## config.mk

```make
export PLATFORM = asap7
export DESIGN_NAME = pc_unit
export DESIGN_NICKNAME = d
export VERILOG_FILES = /design/src/rtl/pc_unit.sv
export SDC_FILE = /design/constraint.sdc
export NUM_CORES = 1
export LEC_CHECK = 0
export CAP_MARGIN = 5
export CORE_AREA = 0.5 0.5 16.7 16.9
export CORNER = WC
export CTS_BUF_LIST = BUFx4_ASAP7_75t_R BUFx8_ASAP7_75t_R BUFx16f_ASAP7_75t_R
export DETAILED_ROUTE_END_ITERATION = 10
export DIE_AREA = 0 0 17.2 17.4
export DONT_BUFFER_PORTS = 1
export PLACE_DENSITY = 0.74
export RECOVER_POWER = 25
export SLEW_MARGIN = 20
export SYNTH_ARGS = -nofsm -noshare
export SYNTH_HDL_FRONTEND = slang
export SYNTH_SLANG_ARGS = --single-unit
export TNS_END_PERCENT = 20
```

## constraint.sdc

```tcl
# times in ps, capacitances in fF
create_clock -name clk -period 2110 [get_ports clk]
set_input_delay 211 -clock clk [delete_from_list [all_inputs] [get_ports clk]]
set_output_delay 211 -clock clk [all_outputs]
set_load 3 [all_outputs]
```

## src/rtl/pc_unit.sv

```systemverilog
// ============================================================================
// Module      : pc_unit
// Description : Program-counter stage of a single-cycle MIPS datapath.
//               Computes the next fetch address, tracks RUN/HALT/FAULT state
//               and counts retired instructions.
// Revision    : 1.0 - initial release
// ============================================================================
`default_nettype none

module pc_unit #(
    parameter logic [31:0] RESET_PC = 32'h0000_0000,
    parameter int          IM_WORDS = 1024
) (
    input  logic        clk,
    input  logic        rst,
    input  logic        en,
    input  logic [31:0] instr,
    input  logic [2:0]  npc_op,
    input  logic        zero,
    input  logic [31:0] rs_val,
    input  logic        halt,
    output logic [31:0] pc,
    output logic [31:0] pc_plus4,
    output logic        running,
    output logic        fault,
    output logic [31:0] retired
);

    localparam logic [1:0] c_ST_RUN   = 2'd0;
    localparam logic [1:0] c_ST_HALT  = 2'd1;
    localparam logic [1:0] c_ST_FAULT = 2'd2;

    localparam logic [2:0] c_OP_BEQ = 3'd1;
    localparam logic [2:0] c_OP_BNE = 3'd2;
    localparam logic [2:0] c_OP_J   = 3'd3;
    localparam logic [2:0] c_OP_JR  = 3'd4;

    localparam logic [31:0] c_IM_BYTES = 32'(IM_WORDS * 4);

    logic [1:0]  r_state;
    logic [31:0] r_pc;
    logic [31:0] r_retired;

    logic [31:0] w_pc_plus4;
    logic [31:0] w_br_target;
    logic [31:0] w_target;
    logic        w_illegal;
    logic        w_unused;

    // Opcode field is decoded upstream into npc_op.
    assign w_unused = &{1'b0, instr[31:26]};

    assign w_pc_plus4  = r_pc + 32'd4;
    assign w_br_target = w_pc_plus4 + {{14{instr[15]}}, instr[15:0], 2'b00};

    always_comb begin
        w_target = w_pc_plus4;
        case (npc_op)
            c_OP_BEQ: if (zero)  w_target = w_br_target;
            c_OP_BNE: if (!zero) w_target = w_br_target;
            c_OP_J:   w_target = {w_pc_plus4[31:28], instr[25:0], 2'b00};
            c_OP_JR:  w_target = rs_val;
            default:  w_target = w_pc_plus4;
        endcase
    end

    // The upper bound check also catches pc+4 running off the end of memory.
    assign w_illegal = (w_target[1:0] != 2'b00) || (w_target >= c_IM_BYTES);

    always_ff @(posedge clk or posedge rst) begin
        if (rst) begin
            r_state   <= c_ST_RUN;
            r_pc      <= RESET_PC;
            r_retired <= 32'd0;
        end else if (en && (r_state == c_ST_RUN)) begin
            if (halt) begin
                r_state   <= c_ST_HALT;
                r_retired <= r_retired + 32'd1;
            end else if (w_illegal) begin
                r_state   <= c_ST_FAULT;
            end else begin
                r_pc      <= w_target;
                r_retired <= r_retired + 32'd1;
            end
        end
    end

    assign pc       = r_pc;
    assign pc_plus4 = w_pc_plus4;
    assign running  = (r_state == c_ST_RUN);
    assign fault    = (r_state == c_ST_FAULT);
    assign retired  = r_retired;

endmodule

`default_nettype wire

```

==> out/summary.txt, run 1 <==
Syn Inst Count = 998
first-pass iteration count of the detailed router = 4
TritonCTS clock tree = built
ranking of synthesized cells by area = DFFASRHQNx1 20%, XNOR2x2 7.9%, AND2x2 5.2%
share of post-route cells with drive strength above 1 = 31.19%
ANT nets after route = 0
CTS hold repair buffers = 0
Fin. Hold Viols = 0
Yosys reg bits = 66
register area share after synthesis = 20.14%
Wirelength per Cell = 2.513 um
fin area = 127.9 um2
Worst setup EP type = flip-flop
final setup vio count = 0
Final Util = 48.90%
drt first-iter violations = 169
# H-tree levels = 3
post-synth top area cell = DFFASRHQNx1
Max VDD drop = 206.0 uV
Register Area = 25.02 um2
footprint of the multi-input gates = 89.70 um2
Mean Syn Cell Area = 0.1245 um2
most frequent cells in the layout = 98 x INVx1, 74 x AND2x2, 66 x DFFASRHQNx1, 66 x TIEHIx1
area delta synth->final = 2.957%
status = finished with violations
Leak = 1435 nW
total number of vias = 9631
Die Ht = 17.40 um
Post-DP HPWL = 2272 um
fmax = 758.8 MHz
Critical Path AT = 1385 ps
PwrDens = 429.2 mW/mm2
gr ovfl total = 0
largest net degree at the start of global routing = 41
CTS Sinks = 66
CP cell instances = OR4x1 > BUFx2 > OR3x1 > BUFx2 > OR3x1 > OR3x1 > NAND2x1 > INVx1 > OR4x1 > AND2x2 > AO221x1 > AO221x1 > OR4x1 > OA21x2 > OA31x2 > OR5x1 > XNOR2x2
Final Max Slew Viols = 37
TritonCTS Buffers = 9
Vias/cell = 8.404
most common cell after layout, fill and taps aside = INVx1
HP Class = reg -> reg
diode count = 0
Worst-Skew Late Latency = 99 ps
Detailed Route WL = 2880 um
Layout fillers = 1405
core area = 261.6 um2
Cell Area, Synth = 124.2 um2
asr flop ratio synth = 100.0%
global-route wire length before repair = 4453 um
Post-DP Area = 126.1 um2
Slew @ Worst Pin = 474.6 ps
Worst Path Required = 2177 ps
Period minus WS final = 1318 ps
Max stage delay on crit path = 170 ps
Slowest-stage cell, CP = DFFASRHQNx1
I/O Buffers = 0
Site Rows = 60
vias in the first global route = 8602
GPL Wtd Cong = 0.5625
prevailing post-synth register cell = DFFASRHQNx1
total power draw = 0.00005490 W
Initial Util = 47.50%
area share of the leading cell type in the synthesized netlist = 20.14%
RSZ-0062 raised after global routing = no
DRC = 0
worst clock skew = 9.387 ps
Resize count post-CTS = 0
die width = 17.20 um
Yosys cell types = 45
total die area = 299.3 um2
Crit Path Max Fanout = 33
Syn. warnings = 1
Relative slew margins = -48.32%
Global Route Usage Sum = 11.46%
post-CTS setup buffers = 0
Worst-path clk slew = 38 ps
Setup CP Type = reg -> reg
Top-Level Pins = 170
Setup TNS = 0 ps
Min Hold Slack = 89.75 ps
critical path launch point type = flip-flop
clk buf depth = 2
Nets = 1093
Root Buffer = BUFx4
failing checks = max-slew violations
maxcap violations = 0
crit share post-route = 62.46%
==> flip-flops by register name, indices dropped and copies added, names as in the netlist <==
name	flops
r_state	2
retired	32
pc	32
==> area by class of cell <==
cell class                      instances  share of cell area, %
Clock inverter                          7                 0.5129
Timing Repair Buffer                   11                 0.7409
Multi-Input combinational cell        769                  70.12
Tie cell                               66                  2.257
Sequential cell                        66                  19.56
Tap cell                              120                  2.736
Inverter                               98                  3.351
Clock buffer                            9                 0.7181
==> per-layer routing <==
metal | share of wire, % | global-route usage [%] | wire [um] | vias to the layer above
M3 | 50 | 23.50 | 1427 | 657
M2 | 35 | 25.63 | 1001 | 5280
M4 | 11 | 3.623 | 327 | 133
M5 | 4.3 | 3.148 | 123 | 0
M6 | 0 | 0 | 0 | 0
M1 | - | - | - | 3561
M7 | 0 | 0 | 0 | -
==> worst paths after layout <==
| check | slack (ps) | from | cells past startpoint | end |
|---|---|---|---|---|
| setup / recovery | 792 | pc[2]$_DFFE_PP0P_ | 17 | retired[25]$_DFFE_PP0P_ |
| hold / removal | 90 | r_state[0]$_DFFE_PP0P_ | 1 | r_state[0]$_DFFE_PP0P_ |
| setup reg to reg | 792 | pc[2]$_DFFE_PP0P_ | 17 | retired[25]$_DFFE_PP0P_ |
| hold reg to reg | 90 | r_state[0]$_DFFE_PP0P_ | 1 | r_state[0]$_DFFE_PP0P_ |
| max in group asynchronous | 1622 | rst | 2 | pc[9]$_DFFE_PP0P_ |
| min in group asynchronous | 214 | rst | 1 | retired[14]$_DFFE_PP0P_ |
==> kinds of logic (layout without fill, tap and decap cells) <==
logic type                 Yosys count  after routing  synth area share (%)
buffers and inverters              162            125                 7.628
xor gates and xnor gates            94             94                 12.42
and+or+nand+nor                    380            380                 29.03
AOI/OAI and AO/OA                  291            291                 30.33
DFF                                 66             66                 20.14
other                                1             66               0.03521
adders and majority gates            4              4                0.4225
==> cell usage after synthesis (2+ instances only) <==
cell         instances
XNOR2x2             61
OR4x1               54
OR2x2               24
OA21x2              49
AND5x1               4
AO22x1               5
OR5x1               15
OAI21x1             23
OAI22x1              4
NOR2x1              23
AOI21x1             28
BUFx3               10
AO21x1              65
XNOR2x1             24
AO31x2              10
AND4x1              18
NOR3x1               9
AOI221x1             5
OR3x1               65
BUFx4f               2
NAND3x1              6
AO32x1              11
NAND2x1             47
AND2x2              74
BUFx2               48
DFFASRHQNx1         66
OA211x2             18
AOI211x1             7
MAJx2                4
INVx1               98
AO222x2              6
AOI22x1             13
AND3x1              38
XOR2x2               9
AO211x2             10
BUFx6f               4
AO221x1             12
OA31x2              16
OA22x2               7
==> critical path, delay by kind of cell (launching register included) <==
family / cells / cell delay [ps]
AO/OA/AOI/OAI: 4 / 227
XOR/XNOR: 1 / 47
buffers and inverters: 3 / 189
flip-flops: 1 / 170
AND/OR/NAND/NOR: 9 / 627
==> power breakdown <==
group          internal, W  switching, W
registers        0.0000174             0
logic           0.00000773    0.00000834
clock network   0.00000755     0.0000124
==> stage by stage <==
| stage | instances | setup WS [ps] |
|---|---|---|
| 6_report | 1146 | 792.1 |
| 5_1_grt | 1146 | 761.7 |
| 4_1_cts | 1144 | 804.2 |
| 3_5_place_dp | 1128 | 812.9 |
| 3_3_place_gp | 1128 | 817.1 |
| 2_1_floorplan | 1063 | 1110 |
Power figures use the tool's default switching activity.
==> run 2, diff against run 1 <==
--- a/config.mk
+++ b/config.mk
@@ -12,7 +12,7 @@
 export DETAILED_ROUTE_END_ITERATION = 10
 export DIE_AREA = 0 0 17.2 17.4
 export DONT_BUFFER_PORTS = 1
-export PLACE_DENSITY = 0.74
+export PLACE_DENSITY = 0.76
 export RECOVER_POWER = 25
 export SLEW_MARGIN = 20
 export SYNTH_ARGS = -nofsm -noshare
==> constraint.sdc (replaced) <==
# times in ps, capacitances in fF
create_clock -name clk -period 1110 [get_ports clk]
set_input_delay 111 -clock clk [delete_from_list [all_inputs] [get_ports clk]]
set_output_delay 111 -clock clk [all_outputs]
set_load 3 [all_outputs]
==> out/summary.txt, run 2 (synthesis gave the netlist of run 1 again) <==
status = finished with violations
failing checks = max-slew violations
critical path launch point type = flip-flop
Vias/cell = 8.345 (-0.71%)
Worst setup EP type = flip-flop
# H-tree levels = 3 (unchanged)
Max stage delay on crit path = 95 ps (-76 ps)
die width = 17.20 um (unchanged)
Die Ht = 17.40 um (unchanged)
Top-Level Pins = 170 (unchanged)
Min Hold Slack = 27.53 ps (-62.22 ps)
first-pass iteration count of the detailed router = 4 (unchanged)
TritonCTS clock tree = built
clk buf depth = 2 (unchanged)
Setup TNS = 0 ps (unchanged)
Slew @ Worst Pin = 504.7 ps (+30.03 ps)
Max VDD drop = 554.0 uV (+170%)
Hold Path Stages = 2 (+1)
final setup vio count = 0 (unchanged)
Critical Path AT = 1136 ps (-249 ps)
total die area = 299.3 um2 (unchanged)
DRC = 0 (unchanged)
GPL Wtd Cong = 0.5659 (+0.60%)
post-CTS setup buffers = 0 (unchanged)
core area = 261.6 um2 (unchanged)
vias in the first global route = 8890 (+3.3%)
Site Rows = 60 (unchanged)
Leak = 1513 nW (+5.4%)
Setup CP Type = reg -> reg
fmax = 934.4 MHz (+23%)
maxcap violations = 0 (unchanged)
R2R setup slack = 40 ps (-752 ps)
Root Buffer = BUFx4
most frequent CP cell = XNOR2x2
PwrDens = 790.2 mW/mm2 (+84%)
Slowest-stage cell, CP = DFFASRHQNx1
I/O Buffers = 0 (unchanged)
Global Route Usage Sum = 11.61% (+0.15 points)
drt first-iter violations = 222 (+31%)
CTS Sinks = 66 (unchanged)
TritonCTS Buffers = 9 (unchanged)
most frequent cells in the layout = 98 x INVx1, 74 x AND2x2, 66 x DFFASRHQNx1, 66 x TIEHIx1, 65 x AO21x1
Nets = 1131 (+3.5%)
area delta synth->final = 5.399%
RSZ-0062 raised after global routing = no
diode count = 0 (unchanged)
total power draw = 0.0001035 W (+88%)
Worst-path clk slew = 42 ps (+4 ps)
Relative slew margins = -57.70% (-9.4 points)
Wirelength per Cell = 2.453 um (-2.4%)
Worst Path Required = 1176 ps (-1001 ps)
R2R depth = 16 (-1)
Resize count post-CTS = 0 (unchanged)
ANT nets after route = 0 (unchanged)
worst clock skew = 9.192 ps (-0.1945 ps)
crit share post-route = 96.42% (+34 points)
Worst-Skew Late Latency = 97 ps (about the same)
CTS hold repair buffers = 0 (unchanged)
Fin. Hold Viols = 0 (unchanged)
worst hold endpoint = r_state[0]$_DFFE_PP0P_
Final Max Slew Viols = 39 (+5.4%)
Hold Startpoint = halt
capturing point of the worst reg2reg path = retired[5]$_DFFE_PP0P_
global-route wire length before repair = 4546 um (+2.1%)
Crit Path Max Fanout = 14 (-58%)
HP Class = in -> reg
largest net degree at the start of global routing = 41 (unchanged)
CP cell instances = BUFx2 > OR3x1 > NOR2x1 > XNOR2x2 > XNOR2x2 > NOR3x1 > AO21x1 > AO21x1 > XNOR2x2 > AO221x1 > OR3x1 > OR5x1 > OA31x2 > BUFx2 > OR4x1 > XNOR2x1
Period minus WS final = 1070 ps (-247.7 ps)
most common cell after layout, fill and taps aside = INVx1
share of post-route cells with drive strength above 1 = 33.74% (+2.6 points)
Critical R2R Launch = pc[8]$_DFFE_PP0P_
Initial Util = 47.50% (unchanged)
gr ovfl total = 0 (unchanged)
Post-DP HPWL = 2332 um (+2.6%)
total number of vias = 9880 (+2.6%)
Detailed Route WL = 2904 um (+0.83%)
[run 2: cell count changes in the layout (fill, tap and decap cells not counted)]
cell          change
BUFx2            +35
BUFx3             +3
INVx6             -2
CKINVDCx6p67      +1
INVx2             +1
INVx3             -1
INVx5             +1
OR3x1             -1
OR3x2             +1
[run 2: stage by stage]
stage | cell area (um2) | util [%] | instances | setup slack, ps
floorplan | 127.1 | - | 1063 | 110.5
global placement | 129.2 | 49.39 | 1168 | 52.06
detailed placement | 129.2 | 49.39 | 1168 | 43.22
CTS | 131.0 | 50.07 | 1184 | 35.89
global route | 130.9 | 50.06 | 1184 | 7.614
finish | 130.9 | 50.06 | 1184 | 39.78
[run 2: layer usage]
metal	up-vias	share of wire (%)	GRT usage, %	wire (um)
M1	3639	-	-	-
M2	5398	35	26.28	1004
M3	721	50	24.18	1455
M4	122	12	3.506	347
M5	0	3.3	2.524	97
M6	0	0	0	0
M7	-	0	0	0
[run 2: how the worst max path moves through the flow]
stage,startpoint,endpoint,cells past startpoint
floorplan,pc[9]$_DFFE_PP0P_,retired[15]$_DFFE_PP0P_,20
global placement,pc[4]$_DFFE_PP0P_,retired[5]$_DFFE_PP0P_,16
detailed placement,pc[3]$_DFFE_PP0P_,retired[5]$_DFFE_PP0P_,16
CTS,pc[9]$_DFFE_PP0P_,retired[5]$_DFFE_PP0P_,16
global route,pc[9]$_DFFE_PP0P_,retired[5]$_DFFE_PP0P_,16
finish,pc[8]$_DFFE_PP0P_,retired[5]$_DFFE_PP0P_,16
[run 2: critical path: cells and delay by family (launching register included)]
family                    cells  cell delay (ps)
and+or+nand+nor               6              390
AOI/OAI and AO/OA             4              221
DFF                           1               95
xor gates and xnor gates      4              217
buffers and inverters         2              109
[run 2: cell type report]
cell class | count | area [um2]
clock buffer | 9 | 0.9185
clock inverter | 7 | 0.8602
fill | 1394 | 130.6
inverter | 98 | 4.287
multi-input combinational | 769 | 89.71
sequential | 66 | 25.02
tap | 120 | 3.499
tie | 66 | 2.887
timing repair buffer | 49 | 3.762
[run 2: power breakdown]
group | switching (W) | leakage (nW) | internal (W) | total [W]
combinational | 0.0000159 | 1350 | 0.0000148 | 0.0000320
clock | 0.0000238 | 25.3 | 0.0000143 | 0.0000381
sequential | 0 | 136 | 0.0000332 | 0.0000333
total | 0.0000397 | 1510 | 0.0000622 | 0.000103
==> run 3, diff against run 2 <==
--- a/config.mk
+++ b/config.mk
@@ -5,14 +5,14 @@
 export SDC_FILE = /design/constraint.sdc
 export NUM_CORES = 1
 export LEC_CHECK = 0
+export BUFFER_PORTS_ARGS = -buffer_cell BUFx2_ASAP7_75t_R
 export CAP_MARGIN = 5
 export CORE_AREA = 0.5 0.5 16.7 16.9
 export CORNER = WC
 export CTS_BUF_LIST = BUFx4_ASAP7_75t_R BUFx8_ASAP7_75t_R BUFx16f_ASAP7_75t_R
 export DETAILED_ROUTE_END_ITERATION = 10
 export DIE_AREA = 0 0 17.2 17.4
-export DONT_BUFFER_PORTS = 1
-export PLACE_DENSITY = 0.76
+export PLACE_DENSITY = 0.79
 export RECOVER_POWER = 25
 export SLEW_MARGIN = 20
 export SYNTH_ARGS = -nofsm -noshare
==> out/summary.txt, run 3 (synthesis gave the netlist of run 1 again) <==
final setup vio count = 0 (unchanged)
status = finished with violations
WL M2 = 1036 um (+3.2%)
ANT nets after route = 0 (unchanged)
Final Max Slew Viols = 36 (-7.7%)
Vias/cell = 7.907 (-5.2%)
TritonCTS Buffers = 9 (unchanged)
global-route wire length before repair = 4634 um (+1.9%)
Slew @ Worst Pin = 465.8 ps (-38.81 ps)
most common cell after layout, fill and taps aside = BUFx2
I/O Buffers = 163 (+163)
Worst setup EP type = flip-flop
Flop pwr share = 30.7% (-1.5 points)
worst slack at placement = 47.63 ps (+4.406 ps)
Setup CP Type = reg -> reg
drt first-iter violations = 215 (-3.2%)
fmax = 933.8 MHz (about the same)
CTS hold repair buffers = 0 (unchanged)
PwrDens = 764.0 mW/mm2 (-3.3%)
worst setup margin = 39.11 ps (-0.6767 ps)
worst clock skew = 8.865 ps (-0.3269 ps)
vias in the first global route = 9574 (+7.7%)
share of post-route cells with drive strength above 1 = 41.80% (+8.1 points)
total die area = 299.3 um2 (unchanged)
global-route M2 utilization = 26.88% (+0.59 points)
Max VDD drop = 650.4 uV (+17%)
Nets = 1280 (+13%)
largest net degree at the start of global routing = 36 (-12%)
Setup TNS = 0 ps (unchanged)
total power draw = 0.0001084 W (+4.8%)
first-pass iteration count of the detailed router = 4 (unchanged)
Detailed Route WL = 2908 um (+0.14%)
crit share post-route = 96.48% (about the same)
Worst Path Required = 1172 ps (-4 ps)
core area = 261.6 um2 (unchanged)
Routed M3 length = 1479 um (+1.6%)
GRT busiest layer = M2
diode count = 0 (unchanged)
clk buf depth = 2 (unchanged)
post-CTS setup buffers = 0 (unchanged)
Initial Util = 47.50% (unchanged)
most frequent cells in the layout = 192 x BUFx2, 98 x INVx1, 74 x AND2x2
Worst-path clk slew = 38 ps (-5 ps)
Period minus WS final = 1071 ps (+0.6767 ps)
Critical Path AT = 1133 ps (-3 ps)
maxcap violations = 0 (unchanged)
Fin. Hold Viols = 0 (unchanged)
switch share = 38.13% (-0.28 points)
fin area = 141.9 um2 (+8.3%)
failing checks = max-slew violations
GR Layer Usage M4 = 2.432% (-1.1 points)
Clk pwr share = 34.1% (-2.8 points)
Die Ht = 17.40 um (unchanged)
fraction of power consumed by combinational cells = 35.1% (+4.1 points)
NetSw = 0.00004132 W (+4.0%)
critical path launch point type = flip-flop
Post-DP Area = 139.9 um2 (+8.3%)
Site Rows = 60 (unchanged)
Wirelength per Cell = 2.182 um (-11%)
Int Pwr = 0.00006532 W (+5.0%)
Post-DP HPWL = 2349 um (+0.74%)
# H-tree levels = 3 (unchanged)
die width = 17.20 um (unchanged)
Resize count post-CTS = 0 (unchanged)
Leak = 1744 nW (+15%)
M4 WL = 296 um (-15%)
Global Route Usage Sum = 11.69% (+0.082 points)
TritonCTS clock tree = built
area delta synth->final = 14.19%
Min Hold Slack = 59.31 ps (+31.78 ps)
Relative slew margins = -45.58% (+12 points)
gr ovfl total = 0 (unchanged)
Top-Level Pins = 170 (unchanged)
total number of vias = 10540 (+6.7%)
Worst-Skew Late Latency = 96 ps (about the same)
RSZ-0062 raised after global routing = no
Root Buffer = BUFx4
CTS Sinks = 66 (unchanged)
DRC = 0 (unchanged)
HP Class = in -> reg
GPL Wtd Cong = 0.5952 (+5.2%)
Crit Path Max Fanout = 17 (+3)
grt M3 use = 24.68% (+0.50 points)
[run 3: worst max-delay path: stages (launching register included)]
cell and delay, ps:
DFFASRHQNx1 102, OR4x1 84, OR3x1 85, BUFx2 63, OR4x1 60, OA211x2 72, OR3x1 56, AO221x1 63
AND3x1 41, XNOR2x2 54, AOI21x1 17, AO211x2 38, OR5x1 80, OA31x2 78, BUFx6f 52, OR4x1 66
XNOR2x1 22
[run 3: routing by layer]
layer / vias up / share of wire (%)
M3: 745 / 51
M4: 133 / 10
M1: 3942 / -
M2: 5720 / 36
M6: 0 / 0
M7: - / 0
M5: 0 / 3.3
[run 3: layout make-up]
type | instances | area, um2
flip-flops and latches | 66 | 25.02
multi-input cells | 769 | 89.70
inverters | 98 | 4.287
tie cells | 66 | 2.887
fillers | 1396 | 119.7
well taps | 120 | 3.499
clock buffers | 10 | 1.021
repair buffers | 198 | 14.76
clock inverters | 6 | 0.6998
[run 3: stage by stage]
step,instances,utilization [%]
after global routing,1333,54.24
after floorplan,1063,-
after global placement,1315,53.48
final,1333,54.24
after CTS,1331,54.14
after detailed placement,1315,53.48
[run 3: path summary, 6_finish.rpt]
check                                        from                      end  slack [ps]  cells after the start
min reg2reg                r_state[0]$_DFFE_PP0P_   r_state[0]$_DFFE_PP0P_          90                      1
max reg2reg                     pc[8]$_DFFE_PP0P_   retired[2]$_DFFE_PP0P_          39                     16
max in group asynchronous                     rst       pc[19]$_DFFE_PP0P_         700                      3
max                             pc[8]$_DFFE_PP0P_   retired[2]$_DFFE_PP0P_          39                     16
min in group asynchronous                     rst  retired[13]$_DFFE_PP0P_         137                      2
min                                          halt   r_state[0]$_DFFE_PP0P_          59                      3
[run 3: power groups by stage]
stage	Clock [W]	Sequential, W	Combinational, W
6_report	0.0000370	0.0000333	0.0000381
3_5_place_dp	0	0.0000344	0.0000373
2_1_floorplan	0	0.0000344	0.0000306
4_1_cts	0.0000378	0.0000333	0.0000374
3_3_place_gp	0	0.0000344	0.0000371
5_1_grt	0.0000397	0.0000333	0.0000396
